===== src/rtl/mem_arbiter_rr_if.sv =====
// Bus bundle between N requesting masters, the arbiter and the single slave port.
// The "master" modport is the outside world (masters plus the memory/slave model);
// the "slave" modport is the arbiter itself.
interface mem_arbiter_rr_if #(
  parameter int N_MASTERS = 2,
  parameter int ADDR_W    = 64,
  parameter int DATA_W    = 64
) ();

  // master-facing side
  logic [N_MASTERS-1:0]        m_req;
  logic [N_MASTERS*ADDR_W-1:0] m_addr;
  logic [N_MASTERS-1:0]        m_write;
  logic [N_MASTERS*DATA_W-1:0] m_wdata;
  logic [N_MASTERS-1:0]        m_done;
  logic [N_MASTERS-1:0]        m_stall;
  logic [DATA_W-1:0]           m_rdata;

  // slave-facing side
  logic                        s_valid;
  logic [ADDR_W-1:0]           s_addr;
  logic                        s_write;
  logic [DATA_W-1:0]           s_wdata;
  logic                        s_ready;
  logic [DATA_W-1:0]           s_rdata;

  modport master (
    output m_req, m_addr, m_write, m_wdata, s_ready, s_rdata,
    input  m_done, m_stall, m_rdata, s_valid, s_addr, s_write, s_wdata
  );

  modport slave (
    input  m_req, m_addr, m_write, m_wdata, s_ready, s_rdata,
    output m_done, m_stall, m_rdata, s_valid, s_addr, s_write, s_wdata
  );

endinterface


===== src/rtl/mem_arbiter_rr.sv =====
// N-master memory-bus arbiter: picks one requester (fixed priority or round-robin),
// latches its address/write flag/write data, runs one slave transaction with a
// ready handshake and returns read data alongside a one-cycle one-hot done pulse.
module mem_arbiter_rr #(
  parameter int N_MASTERS = 2,
  parameter int ADDR_W    = 64,
  parameter int DATA_W    = 64,
  parameter int RR_MODE   = 1
) (
  input  logic            CLK,
  input  logic            RESET,
  mem_arbiter_rr_if.slave bus
);

  localparam int PTR_W = (N_MASTERS > 1) ? $clog2(N_MASTERS) : 1;

  typedef enum logic [1:0] {
    ST_IDLE = 2'd0,
    ST_BUSY = 2'd1,
    ST_RESP = 2'd2
  } state_t;

  state_t                 state_q, state_d;
  logic [PTR_W-1:0]       ptr_q, ptr_d;
  logic [PTR_W-1:0]       win_q, win_d;
  logic                   s_valid_q, s_valid_d;
  logic [ADDR_W-1:0]      s_addr_q, s_addr_d;
  logic                   s_write_q, s_write_d;
  logic [DATA_W-1:0]      s_wdata_q, s_wdata_d;
  logic [DATA_W-1:0]      m_rdata_q, m_rdata_d;
  logic [N_MASTERS-1:0]   m_done_q, m_done_d;

  // Per-master views of the packed address / write-data buses
  logic [ADDR_W-1:0]      addr_arr  [N_MASTERS];
  logic [DATA_W-1:0]      wdata_arr [N_MASTERS];
  // Bit i set when master i sits at or above the round-robin pointer
  logic [N_MASTERS-1:0]   hi_mask;
  logic [N_MASTERS-1:0]   req_hi;
  logic [PTR_W-1:0]       pick;

  genvar gi;
  generate
    for (gi = 0; gi < N_MASTERS; gi++) begin : g_unpack
      assign addr_arr[gi]  = bus.m_addr[gi*ADDR_W +: ADDR_W];
      assign wdata_arr[gi] = bus.m_wdata[gi*DATA_W +: DATA_W];
      assign hi_mask[gi]   = (PTR_W'(gi) >= ptr_q);
    end
  endgenerate

  // Index of the lowest set bit; only meaningful when v is nonzero
  function automatic logic [PTR_W-1:0] lowest_set(input logic [N_MASTERS-1:0] v);
    logic [PTR_W-1:0] r;
    r = '0;
    for (int i = N_MASTERS - 1; i >= 0; i--) begin
      if (v[i]) r = PTR_W'(i);
    end
    return r;
  endfunction

  assign req_hi = bus.m_req & hi_mask;

  // Winner selection: lowest index, or first requester at/after ptr with wrap-around
  always_comb begin
    pick = lowest_set(bus.m_req);
    if (RR_MODE != 0 && req_hi != '0) begin
      pick = lowest_set(req_hi);
    end
  end

  // Next-state and datapath logic for the IDLE -> BUSY -> RESP cycle
  always_comb begin
    state_d   = state_q;
    ptr_d     = ptr_q;
    win_d     = win_q;
    s_valid_d = s_valid_q;
    s_addr_d  = s_addr_q;
    s_write_d = s_write_q;
    s_wdata_d = s_wdata_q;
    m_rdata_d = m_rdata_q;
    m_done_d  = '0;
    unique case (state_q)
      ST_IDLE: begin
        if (bus.m_req != '0) begin
          win_d     = pick;
          s_addr_d  = addr_arr[pick];
          s_write_d = bus.m_write[pick];
          s_wdata_d = wdata_arr[pick];
          s_valid_d = 1'b1;
          state_d   = ST_BUSY;
        end
      end
      ST_BUSY: begin
        if (bus.s_ready) begin
          m_rdata_d = bus.s_rdata;
          m_done_d  = N_MASTERS'(1) << win_q;
          s_valid_d = 1'b0;
          ptr_d     = (win_q == PTR_W'(N_MASTERS - 1)) ? '0 : win_q + PTR_W'(1);
          state_d   = ST_RESP;
        end
      end
      ST_RESP: begin
        state_d = ST_IDLE;
      end
      default: begin
        state_d   = ST_IDLE;
        s_valid_d = 1'b0;
      end
    endcase
  end

  // State and datapath registers; reset abandons any transaction in flight
  always_ff @(posedge CLK or negedge RESET) begin
    if (!RESET) begin
      state_q   <= ST_IDLE;
      ptr_q     <= '0;
      win_q     <= '0;
      s_valid_q <= 1'b0;
      s_addr_q  <= '0;
      s_write_q <= 1'b0;
      s_wdata_q <= '0;
      m_rdata_q <= '0;
      m_done_q  <= '0;
    end else begin
      state_q   <= state_d;
      ptr_q     <= ptr_d;
      win_q     <= win_d;
      s_valid_q <= s_valid_d;
      s_addr_q  <= s_addr_d;
      s_write_q <= s_write_d;
      s_wdata_q <= s_wdata_d;
      m_rdata_q <= m_rdata_d;
      m_done_q  <= m_done_d;
    end
  end

  assign bus.s_valid = s_valid_q;
  assign bus.s_addr  = s_addr_q;
  assign bus.s_write = s_write_q;
  assign bus.s_wdata = s_wdata_q;
  assign bus.m_rdata = m_rdata_q;
  assign bus.m_done  = m_done_q;
  assign bus.m_stall = bus.m_req & ~m_done_q;

endmodule

===== src/flat_wrapper.sv =====
// flat-port wrapper written by rule: the top's interface ports become plain ports
module mem_arbiter_rr_flat 
#(
  parameter int N_MASTERS = 2,
  parameter int ADDR_W    = 64,
  parameter int DATA_W    = 64,
  parameter int RR_MODE   = 1
)
  (CLK, RESET, bus_m_req, bus_m_addr, bus_m_write, bus_m_wdata, bus_s_ready, bus_s_rdata, bus_m_done, bus_m_stall, bus_m_rdata, bus_s_valid, bus_s_addr, bus_s_write, bus_s_wdata);
  mem_arbiter_rr_if #(.N_MASTERS(N_MASTERS), .ADDR_W(ADDR_W), .DATA_W(DATA_W)) bus_i ();
  input  logic CLK;
  input  logic RESET;
  input wire logic [$bits(bus_i.m_req)-1:0] bus_m_req;
  input wire logic [$bits(bus_i.m_addr)-1:0] bus_m_addr;
  input wire logic [$bits(bus_i.m_write)-1:0] bus_m_write;
  input wire logic [$bits(bus_i.m_wdata)-1:0] bus_m_wdata;
  input wire logic [$bits(bus_i.s_ready)-1:0] bus_s_ready;
  input wire logic [$bits(bus_i.s_rdata)-1:0] bus_s_rdata;
  output wire logic [$bits(bus_i.m_done)-1:0] bus_m_done;
  output wire logic [$bits(bus_i.m_stall)-1:0] bus_m_stall;
  output wire logic [$bits(bus_i.m_rdata)-1:0] bus_m_rdata;
  output wire logic [$bits(bus_i.s_valid)-1:0] bus_s_valid;
  output wire logic [$bits(bus_i.s_addr)-1:0] bus_s_addr;
  output wire logic [$bits(bus_i.s_write)-1:0] bus_s_write;
  output wire logic [$bits(bus_i.s_wdata)-1:0] bus_s_wdata;
  assign bus_i.m_req = bus_m_req;
  assign bus_i.m_addr = bus_m_addr;
  assign bus_i.m_write = bus_m_write;
  assign bus_i.m_wdata = bus_m_wdata;
  assign bus_i.s_ready = bus_s_ready;
  assign bus_i.s_rdata = bus_s_rdata;
  assign bus_m_done = bus_i.m_done;
  assign bus_m_stall = bus_i.m_stall;
  assign bus_m_rdata = bus_i.m_rdata;
  assign bus_s_valid = bus_i.s_valid;
  assign bus_s_addr = bus_i.s_addr;
  assign bus_s_write = bus_i.s_write;
  assign bus_s_wdata = bus_i.s_wdata;
  mem_arbiter_rr #(.N_MASTERS(N_MASTERS), .ADDR_W(ADDR_W), .DATA_W(DATA_W), .RR_MODE(RR_MODE)) u_core (.CLK(CLK), .RESET(RESET), .bus(bus_i));
endmodule

===== config.mk =====
export PLATFORM = asap7
export DESIGN_NAME = mem_arbiter_rr_flat
export DESIGN_NICKNAME = d
export VERILOG_FILES = /design/src/rtl/mem_arbiter_rr_if.sv /design/src/rtl/mem_arbiter_rr.sv /design/src/flat_wrapper.sv
export SDC_FILE = /design/constraint.sdc
export NUM_CORES = 1
export LEC_CHECK = 0
export BUFFER_PORTS_ARGS = -buffer_cell BUFx2_ASAP7_75t_R
export CAP_MARGIN = 20
export CELL_PAD_IN_SITES_DETAIL_PLACEMENT = 0
export CELL_PAD_IN_SITES_GLOBAL_PLACEMENT = 2
export CORE_ASPECT_RATIO = 0.6
export CORE_MARGIN = 3
export CORE_UTILIZATION = 31
export CORNER = TC
export DETAILED_ROUTE_END_ITERATION = 8
export PLACE_DENSITY = 0.86
export SLEW_MARGIN = 20
export SYNTH_ARGS = -nofsm -noshare
export SYNTH_HDL_FRONTEND = slang
export SYNTH_SLANG_ARGS = --single-unit

===== constraint.sdc =====
# times in ps, capacitances in fF
create_clock -name CLK -period 320 [get_ports CLK]
set_input_delay 16 -clock CLK [delete_from_list [all_inputs] [get_ports CLK]]
set_output_delay 16 -clock CLK [all_outputs]
set_load 2 [all_outputs]

### Word-level counts from Yosys, hierarchy flattened

Cells that the tools add are included.

| cells by class | value |
|---|---|
| muxes and demuxes | 22 |
| add/subtract/negate cells | 1 |
| bitwise gates (word level) | 5 |
| reduce and logical (&&, ||, !) cells | 7 |
| magnitude comparators | 3 |
| shifts and indexed selects | 1 |
| equal/unequal tests | 4 |

Operators with widths:

| cell | number |
|---|---|
| $mux 64 | 6 |
| $mux 1 | 10 |
| $mux 2 | 4 |
| $reduce_and 2->1 | 3 |
| $and 2x2->2 | 2 |
| $pmux 2 s2 | 1 |
| $reduce_bool 2->1 | 2 |
| $pmux 1 s3 | 1 |
| $reduce_and 3->1 | 1 |
| $eq 2x1->1 const B | 1 |
| $eq 2x2->1 const B | 1 |
| $ge 2x2->1 const B | 1 |
| $logic_not 2->1 | 1 |
| $lt 1x2->1 const B | 1 |
| $ne 2x1->1 const B | 1 |
| $ne 2x2->1 const B | 1 |
| $not 1->2 | 1 |
| $not 2->2 | 1 |
| $shl 1x1->2 const A | 1 |
| $add 1x1->1 const B | 1 |
| $ge 1x1->1 const A | 1 |
| $not 1->1 | 1 |

| word-level totals | value |
|---|---|
| flip-flop bits (word level) | 200 |
| output and inout port bits | 198 |
| word-level logic and storage cells | 52 |

### Logic depth before layout (Yosys ltp)

Gate-level depths: netlist of run 1.

| depth | value |
|---|---|
| depth in word-level cells | 9 |
| gate-level depth with buffers | 7 |

### Worst setup path before layout of run 1

Ideal clock, no wire load.

| path | value |
|---|---|
| path kind | flip-flop to flip-flop |
| start | register u_core.state_q[0] |
| end | register u_core.s_wdata_q[53] (netlist: u_core.bus.s_wdata[53]) |
| cell stages (with the launch flop) | 7 |
| required time | 291.5 ps |
| clock period less this slack | 236.8 ps |
| setup time | 28.5 ps |
| slack | 83.2 ps |
| path buffers | 3 |
| arrival time | 208.3 ps |
| cells stage by stage | DFFASRHQNx1 OA211x2 BUFx3 BUFx12f BUFx6f OA21x2 AOI22x1 |

| on the way | value |
|---|---|
| cells in the longest elaborated chain, start to end | 2 |

Ends and longest elaborated chain:

| what | line | RTL |
|---|---|---|
| start, declared | mem_arbiter_rr.sv:23 | `state_t state_q, state_d;` |
| start signal, assigned | mem_arbiter_rr.sv:124 | `state_q <= state_d;` |
| $logic_not 2->1 | mem_arbiter_rr.sv:81 | `unique case (state_q)` |
| $reduce_and 2->1 (no source line) | -- |  |
| end signal, assigned | mem_arbiter_rr.sv:130 | `s_wdata_q <= s_wdata_d;` |
| end, declared | mem_arbiter_rr.sv:29 | `logic [DATA_W-1:0] s_wdata_q, s_wdata_d;` |

Every way passes these cells.
A chain may end at the register's enable or synchronous reset.

### Final worst setup path of run 1

| path | value |
|---|---|
| start | register u_core.state_q[0] |
| end | register u_core.s_wdata_q[63] (netlist: u_core.bus.s_wdata[63]) |

Same word-level chain as after synthesis.

==> results of run 1 <==
[logic make-up (layout without fill, tap and decap cells)]
kind of cell / Yosys count / count (layout) / synth area share
flip-flops: 200 / 200 / 0.449
AO/OA/AOI/OAI: 456 / 456 / 0.293
buffers and inverters: 447 / 1751 / 0.146
AND/OR/NAND/NOR: 205 / 205 / 0.112
other: 1 / 200 / 0.000259
[sequential cells by signal, summed over array words and instances (netlist names)]
| register | cells |
|---|---|
| u_core.bus.m_rdata | 64 |
| u_core.bus.s_write | 1 |
| u_core.bus.s_wdata | 64 |
| u_core.state_q | 2 |
| u_core.ptr_q | 1 |
| u_core.bus.s_addr | 64 |
| u_core.bus.s_valid | 1 |
| u_core.bus.m_done | 2 |
| u_core.win_q | 1 |
[per-layer routing]
| metal | part of all wire | GRT usage | up-vias |
|---|---|---|---|
| M1 | - | - | 6990 |
| M5 | 0.11 | 0.0693 | 0 |
| M7 | 0 | 0 | - |
| M3 | 0.44 | 0.154 | 1269 |
| M4 | 0.14 | 0.0614 | 390 |
| M6 | 0 | 0 | 0 |
| M2 | 0.31 | 0.162 | 9504 |
[stage by stage]
step                      power, mW  instance area (µm²)  hold WS, ps  utilization
after floorplan                3.13                  177        -5.16            -
after global placement         3.82                  215         36.8        0.402
after detailed placement       3.83                  215         37.9        0.402
after CTS                      4.92                  255        -37.5        0.475
after global routing           5.28                  284       -0.136        0.529
final                          5.07                  284         3.83        0.529
[worst max-delay path: stages (launching register included)]
cell,delay (ps)
DFFASRHQNx1,74
OA211x2,57
BUFx10,30
OA21x2,46
AOI22x1,14
BUFx2,22
[layout make-up]
cell class,instances,share of cell area
clock buffers,29,0.0258
clock inverters,3,0.000874
inverters,332,0.0513
multi-input cells,661,0.241
flip-flops and latches,200,0.267
well taps,166,0.0171
tie cells,200,0.0309
repair buffers,1387,0.366
[final timing paths]
kind                                                     from                                 end  slack [ps]  cells past startpoint
min reg2reg                u_core.bus.m_rdata[20]$_DFFE_PN0P_  u_core.bus.m_rdata[20]$_DFFE_PN0P_          58                      1
max reg2reg                     u_core.state_q[0]$_DFFE_PN0P_  u_core.bus.s_wdata[63]$_DFFE_PN0P_           9                      5
max in group asynchronous                               RESET  u_core.bus.s_wdata[25]$_DFFE_PN0P_         215                      7
min in group asynchronous                               RESET  u_core.bus.s_wdata[34]$_DFFE_PN0P_          10                      5
max                             u_core.state_q[0]$_DFFE_PN0P_  u_core.bus.s_wdata[63]$_DFFE_PN0P_           9                      5
min                                           bus_s_rdata[56]  u_core.bus.m_rdata[56]$_DFFE_PN0P_           4                      5
[power breakdown]
group	total [mW]	switching (mW)	internal [mW]
Sequential	1.53	0.235	1.30
Combinational	2.76	1.39	1.37
Clock	0.780	0.303	0.477
[placed cells by master (no fill, tap or decap), drive strengths merged, types with 2 or more instances in the layout]
| master | synthesis | layout |
|---|---|---|
| AO21 | 195 | 195 |
| NAND2 | 131 | 131 |
| AND4 | 65 | 65 |
| INV | 332 | 335 |
| DFFASRHQN | 200 | 200 |
| AND2 | 3 | 3 |
| TIEHI | 1 | 200 |
| OR3 | 3 | 3 |
| AOI22 | 129 | 129 |
| NOR2 | 2 | 2 |
| OA21 | 130 | 130 |
| BUF | 115 | 1416 |
==> reports/summary.txt, run 1 <==
Cell Area, Synth = 169 µm²
Worst EP arrival = 372 ps
ANT cells = 0
Fraction of registers with async set/reset = 1.00
Worst Hold Class = input port to register
Chip height = 24.1 µm
Drt total wl = 6.93 mm
CTS max path bufs = 2
Maximum clock rate = 3.21 GHz
Pwr Density = 17,900 mW/mm²
Library cells used by synthesis = 18
Fillers = 2,934
Leak Pwr = 212 nW
Hold-fix buffers at CTS = 433
Yosys top cell area share = 0.449
DIE WIDTH = 36.1 µm
Global route total overflow = 0
Synth top cells by count = INVx1, DFFASRHQNx1, AO21x1, NAND2x1, OA21x2
CTS tree = done
Worst-skew pair later-pin latency = 81 ps
Status = complete, no violations
Period utilization = 0.973
Setup TNS = 0 ps
Non-Filler Instances = 2,978
Max Slew Vio Count = 0
CTS Sinks = 200
Post-route setup slack = 8.70 ps
NumNets Final = 3,126
Warnings from Yosys = 1
Area Growth Syn to Fin = 68.1%
Share of cells above drive strength 1 = 0.553
Peak supply drop = 5950 µV
Setup Buffers After CTS = 0
Seq cells post-synth = 200
Min Tclk post-route = 311 ps
Placed insts = 2,121
Critical Path End Type = register
Clock root cell = BUFx8
Total Routing Usage GR = 0.0892
Post-Syn Area per Cell = 0.129 µm²
M4 wire len = 985 µm
CP Class = register to register
Post-DRT Antenna Nets = 0
DRT iter0 DRCs = 310
Final Skew = 6.37 ps
Buffers on Ports = 524
Core Area = 536 µm²
Synth top area cells = DFFASRHQNx1, AOI22x1, AO21x1
Cts repair resizes = 0
H-tree levels = 4
WL M2 = 2.12 mm
Routed wl M3 = 3.08 mm
Wire per inst = 2.33 µm
# DRC = 0
Worst-Margin Slew = 218 ps
Starting Density = 0.315
Worst-path fanout max = 54
Multi-input gate area = 68.2 µm²
Mapped Cells = 1,309
Routed via count = 18,153
Critical Path RT = 381 ps
Dpl hpwl = 4.94 mm
RSZ-0062 raised after global routing = false
GPL Wtd Cong = 0.570
Synth area leader = DFFASRHQNx1
Vias in the first global route = 15,811
CTS clock-pin slew for the worst setup and hold paths = 14 ps
Most frequent cell after synthesis = INVx1
Largest net degree at the start of global routing = 87
Seq/Total Area, Yosys = 0.449
I/O pins = 525
Slew margin rel. = 0.318
Top FF cell, synth = DFFASRHQNx1
First-pass GRT wire length = 9.48 mm
TritonCTS Buffers = 17
Row cnt = 66
Dpl ws = 61.0 ps
Hold Fails Final Rpt = 0
Setup violators final = 0
Via/cell ratio = 6.10
Startpoint types = register
Number of max-cap violations = 0
Initial DRT Pass Iterations = 4
Seq. cell area = 75.8 µm²
Die area = 869 µm²
Power figures use the tool's default switching activity.
==> run 2: changes to the inputs <==
--- a/config.mk
+++ b/config.mk
@@ -15,6 +15,7 @@
 export CORNER = TC
 export DETAILED_ROUTE_END_ITERATION = 8
 export PLACE_DENSITY = 0.86
+export REMOVE_ABC_BUFFERS = 1
 export SLEW_MARGIN = 20
 export SYNTH_ARGS = -nofsm -noshare
 export SYNTH_HDL_FRONTEND = slang
==> reports/summary.txt, run 2 (synthesis gave the netlist of run 1 again) <==
Min Tclk post-route = 306 ps
Reg2Reg Setup Slack = 14 ps
CTS clock-pin slew for the worst setup and hold paths = 15 ps
Worst path depth = 5
TritonCTS Buffers = 17
Final Cell Area = 284 µm²
Largest net degree at the start of global routing = 87
Global route total overflow = 0
Initial DRT Pass Iterations = 4
CP Buf/Inv Count = 2
Worst-path fanout max = 80
Critical Path Sink = u_core.bus.s_addr[35]$_DFFE_PN0P_
Worst-Margin Slew = 259 ps
Die area = 869 µm²
Terminus of the critical flop-to-flop path = u_core.bus.s_addr[35]$_DFFE_PN0P_
FF-to-FF Start = u_core.ptr_q$_DFFE_PN0P_
I/O pins = 525
CTS max path bufs = 2
Clock root cell = BUFx8
Wire per inst = 2.33 µm
First-pass GRT wire length = 9.54 mm
RSZ-0062 raised after global routing = false
Worst EP arrival = 368 ps
Row cnt = 66
Via/cell ratio = 6.16
CTS Sinks = 200
Setup violators final = 0
Fillers = 2,837
Maximum clock rate = 3.27 GHz
Chip height = 24.1 µm
Buffers on Ports = 524
WHS = 3.92 ps
CP Class = register to register
H-tree levels = 4
Period utilization = 0.956
Critical Path End Type = register
Vias in the first global route = 15,594
Commonest non-fill, non-tap cell in the layout = BUFx2
Most frequent cells in the layout = BUFx2, INVx1, DFFASRHQNx1, TIEHIx1, AO21x1
Slew margin rel. = 0.191
Post-DP Area = 215 µm²
DIE WIDTH = 36.1 µm
Worst Hold Class = input port to register
Pwr Density = 17,700 mW/mm²
Routed via count = 18,423
Worst-skew pair later-pin latency = 81 ps
Hold Fails Final Rpt = 0
Number of max-cap violations = 0
R2r worst-path depth = 5
Startpoint types = register
Starting Density = 0.315
GPL Wtd Cong = 0.569
Drt total wl = 6.96 mm
Core Area = 536 µm²
Worst path slowest cell = DFFASRHQNx1
Status = complete, no violations
Max Slew Vio Count = 0
NumNets Final = 3,139
Critical Path RT = 382 ps
CTS tree = done
# DRC = 0
DRT iter0 DRCs = 281
Share of cells above drive strength 1 = 0.555
Final Skew = 5.43 ps
ANT cells = 0
Leak Pwr = 213 nW
Critical Path Max Stage Delay = 67 ps
Area Growth Syn to Fin = 68.5%
Setup crit start = u_core.ptr_q$_DFFE_PN0P_
Cell Chain, Critical Path = AND2x2, BUFx6f, OA21x2, AOI22x1, BUFx2
Peak supply drop = 5260 µV
Dpl hpwl = 4.88 mm
Top delay family on crit path = compound AO/OA/AOI/OAI gates
Total Routing Usage GR = 0.0895
Post-DRT Antenna Nets = 0
==> run 2: final cells by class <==
type / count / area, µm² / area share
clock buffers: 23 / 6.18 / 0.0218
well taps: 166 / 4.84 / 0.0170
inverters: 332 / 14.5 / 0.0511
repair buffers: 1400 / 105 / 0.369
tie cells: 200 / 8.75 / 0.0308
clock inverters: 9 / 0.977 / 0.00344
flip-flops and latches: 200 / 75.8 / 0.267
multi-input cells: 661 / 68.2 / 0.240
==> run 2: repair_timing <==
action / 4_1_cts / 5_1_grt
hold endpoints to repair: 256 / 191
hold buffers: 432 / 408
endpoints found under the setup margin: 0 / 7
setup buffers: 0 / 0
==> run 2: worst min path at each step <==
stage / startpoint / end / depth (start not counted)
final: bus_s_rdata[48] / u_core.bus.m_rdata[48]$_DFFE_PN0P_ / 5
after global routing: bus_s_rdata[29] / u_core.bus.m_rdata[29]$_DFFE_PN0P_ / 5
after CTS: bus_m_wdata[44] / u_core.bus.s_wdata[44]$_DFFE_PN0P_ / 4
after detailed placement: RESET / u_core.bus.s_addr[15]$_DFFE_PN0P_ / 1
after global placement: RESET / u_core.bus.m_rdata[21]$_DFFE_PN0P_ / 1
after floorplan: RESET / u_core.bus.m_done[0]$_DFF_PN0_ / 0
==> run 2: per-layer routing <==
layer,wire length (µm),global-route usage,part of all wire,vias to the layer above
M7,0,0,0,-
M6,0,0,0,0
M5,693,0.0629,0.10,0
M4,951,0.0606,0.14,418
M3,3140,0.159,0.45,1347
M2,2170,0.163,0.31,9642
M1,-,-,-,7016
==> run 2: per-stage QoR <==
step                      utilization  instances  setup WS [ps]  total power, mW  setup TNS, ps
after floorplan                     -       1393           -698             2.80        -100646
after CTS                       0.473       2580           30.3             4.86              0
after global placement          0.400       2116           51.8             3.79              0
after global routing            0.530       2991           11.7             5.23              0
after detailed placement        0.400       2116           48.4             3.80              0
final                           0.530       2991           14.0             5.03              0
==> run 2: power breakdown <==
| group | internal [mW] | switching (mW) |
|---|---|---|
| sequential | 1.30 | 0.233 |
| combinational | 1.37 | 1.39 |
| clock | 0.417 | 0.322 |
==> run 2: worst min-delay path: cells and delay by family <==
kind            cells  cell delay (ps)
buf+inv             3               49
compound gates      1               18
simple gates        1               16
==> run 3: changes to the inputs <==
--- a/config.mk
+++ b/config.mk
@@ -9,7 +9,7 @@
 export CAP_MARGIN = 20
 export CELL_PAD_IN_SITES_DETAIL_PLACEMENT = 0
 export CELL_PAD_IN_SITES_GLOBAL_PLACEMENT = 2
-export CORE_ASPECT_RATIO = 0.6
+export CORE_ASPECT_RATIO = 1.4
 export CORE_MARGIN = 3
 export CORE_UTILIZATION = 31
 export CORNER = TC
==> reports/summary.txt, run 3 (synthesis gave the netlist of run 1 again) <==
Critical Path Max Stage Delay = 66 ps
Period utilization = 0.942
Top delay family on crit path = buffers and inverters
Fillers = 2,751
Largest net degree at the start of global routing = 103
ANT cells = 0
CTS Sinks = 200
Global route total overflow = 0
Peak supply drop = 10,700 µV
CP Buf/Inv Count = 3
Area Growth Syn to Fin = 66.4%
Routed via count = 18,138
Core Area = 536 µm²
Worst-path fanout max = 41
Critical Path RT = 381 ps
M4 wire len = 1.33 mm
Worst-skew pair later-pin latency = 79 ps
CP Class = register to register
TritonCTS Buffers = 17
Reg2Reg Setup Slack = 18 ps
Min Tclk post-route = 302 ps
Terminus of the critical flop-to-flop path = u_core.bus.s_addr[36]$_DFFE_PN0P_
Critical Path End Type = register
Setup violators final = 0
Worst path slowest cell = DFFASRHQNx1
CTS tree = done
Dpl hpwl = 4.91 mm
Final Skew = 5.34 ps
Starting Density = 0.315
Post-DP Area = 215 µm²
Commonest non-fill, non-tap cell in the layout = BUFx2
WL M2 = 2.25 mm
Post-DRT Antenna Nets = 0
RSZ-0062 raised after global routing = false
DIE WIDTH = 25.7 µm
Hold Fails Final Rpt = 0
Row cnt = 101
Routed wl M3 = 2.93 mm
Leak Pwr = 207 nW
DRT iter0 DRCs = 392
Initial DRT Pass Iterations = 4
R2r worst-path depth = 6
Buffers on Ports = 524
Most frequent cells in the layout = BUFx2, INVx1, DFFASRHQNx1, TIEHIx1, AO21x1
Number of max-cap violations = 0
Hold Path Depth = 5
I/O pins = 525
Worst Hold Class = input port to register
CTS max path bufs = 2
Endpoint, Worst Hold = u_core.bus.m_rdata[30]$_DFFE_PN0P_
NumNets Final = 3,077
Power Total = 5.04 mW
Startpoint types = register
First-pass GRT wire length = 9.54 mm
Share of cells above drive strength 1 = 0.545
Worst path depth = 6
Drt total wl = 6.97 mm
Status = complete, no violations
# DRC = 0
FF-to-FF Start = u_core.ptr_q$_DFFE_PN0P_
H-tree levels = 4
Vias in the first global route = 15,513
Die area = 864 µm²
Wire per inst = 2.35 µm
GPL Wtd Cong = 0.560
Worst-Margin Slew = 201 ps
CTS clock-pin slew for the worst setup and hold paths = 14 ps
Cell Chain, Critical Path = NAND2x1, BUFx10, BUFx24, AO21x1, AOI22x1, BUFx2
Chip height = 33.6 µm
Maximum clock rate = 3.32 GHz
Total Routing Usage GR = 0.0898
Via/cell ratio = 6.12
Slew margin rel. = 0.373
Hold_sp = bus_s_rdata[30]
Worst EP arrival = 363 ps
Clock root cell = BUFx8
Max Slew Vio Count = 0
Pwr Density = 17,900 mW/mm²
Final Cell Area = 281 µm²
[run 3: worst reg2reg max path: stages (launching register included)]
cell and delay, ps:
DFFASRHQNx1 66, NAND2x1 18, BUFx10 29, BUFx24 56, AO21x1 72, AOI22x1 16
BUFx2 26
[run 3: area by class of cell]
type / count / area (µm²) / area share
tap: 202 / 5.89 / 0.0210
multi-input combinational: 661 / 68.2 / 0.243
tie: 200 / 8.75 / 0.0312
clock inverter: 7 / 0.656 / 0.00234
inverter: 332 / 14.5 / 0.0518
sequential: 200 / 75.8 / 0.270
clock buffer: 25 / 6.62 / 0.0236
timing repair buffer: 1338 / 100 / 0.357
[run 3: worst max-delay path by stage]
| stage | slack [ps] | to | startpoint |
|---|---|---|---|
| after floorplan | -698 | u_core.win_q$_DFFE_PN0P_ | u_core.state_q[1]$_DFFE_PN0P_ |
| after global placement | 58 | u_core.bus.s_addr[33]$_DFFE_PN0P_ | u_core.state_q[0]$_DFFE_PN0P_ |
| after detailed placement | 57 | u_core.bus.s_addr[0]$_DFFE_PN0P_ | u_core.state_q[0]$_DFFE_PN0P_ |
| after CTS | 39 | u_core.bus.s_addr[50]$_DFFE_PN0P_ | u_core.state_q[0]$_DFFE_PN0P_ |
| after global routing | 0.6 | u_core.bus.s_wdata[57]$_DFFE_PN0P_ | u_core.state_q[1]$_DFFE_PN0P_ |
| final | 18 | u_core.bus.s_addr[36]$_DFFE_PN0P_ | u_core.ptr_q$_DFFE_PN0P_ |
[run 3: power breakdown]
part	internal [mW]	leakage (nW)	switching (mW)
Combinational	1.35	160	1.39
Clock	0.444	11.1	0.315
Sequential	1.30	36.1	0.235
[run 3: layer usage]
layer / vias up / global-route usage / part of all wire
M1: 6892 / - / -
M5: 3 / 0.0433 / 0.063
M3: 1360 / 0.152 / 0.42
M6: 0 / 0 / 0.00057
M4: 227 / 0.0839 / 0.19
M7: - / 0 / 0
M2: 9656 / 0.170 / 0.32
[run 3: per-stage QoR]
step                setup TNS, ps  hold WS [ps]  cells  utilization  setup slack (ps)
global placement                0          40.9   2149        0.401              58.2
floorplan                 -100646         -5.16   1393            -              -698
global route                    0        -0.232   2965        0.524             0.604
detailed placement              0          40.3   2149        0.401              57.2
CTS                             0         -35.0   2620        0.475              38.8
finish                          0          2.99   2965        0.524              18.5
[run 3: timing repair]
action,in CTS,in global routing
setup endpoints to repair,0,74
setup buffers,0,1
resized for setup,0,1
hold endpoints to repair,248,188
hold buffers,439,340
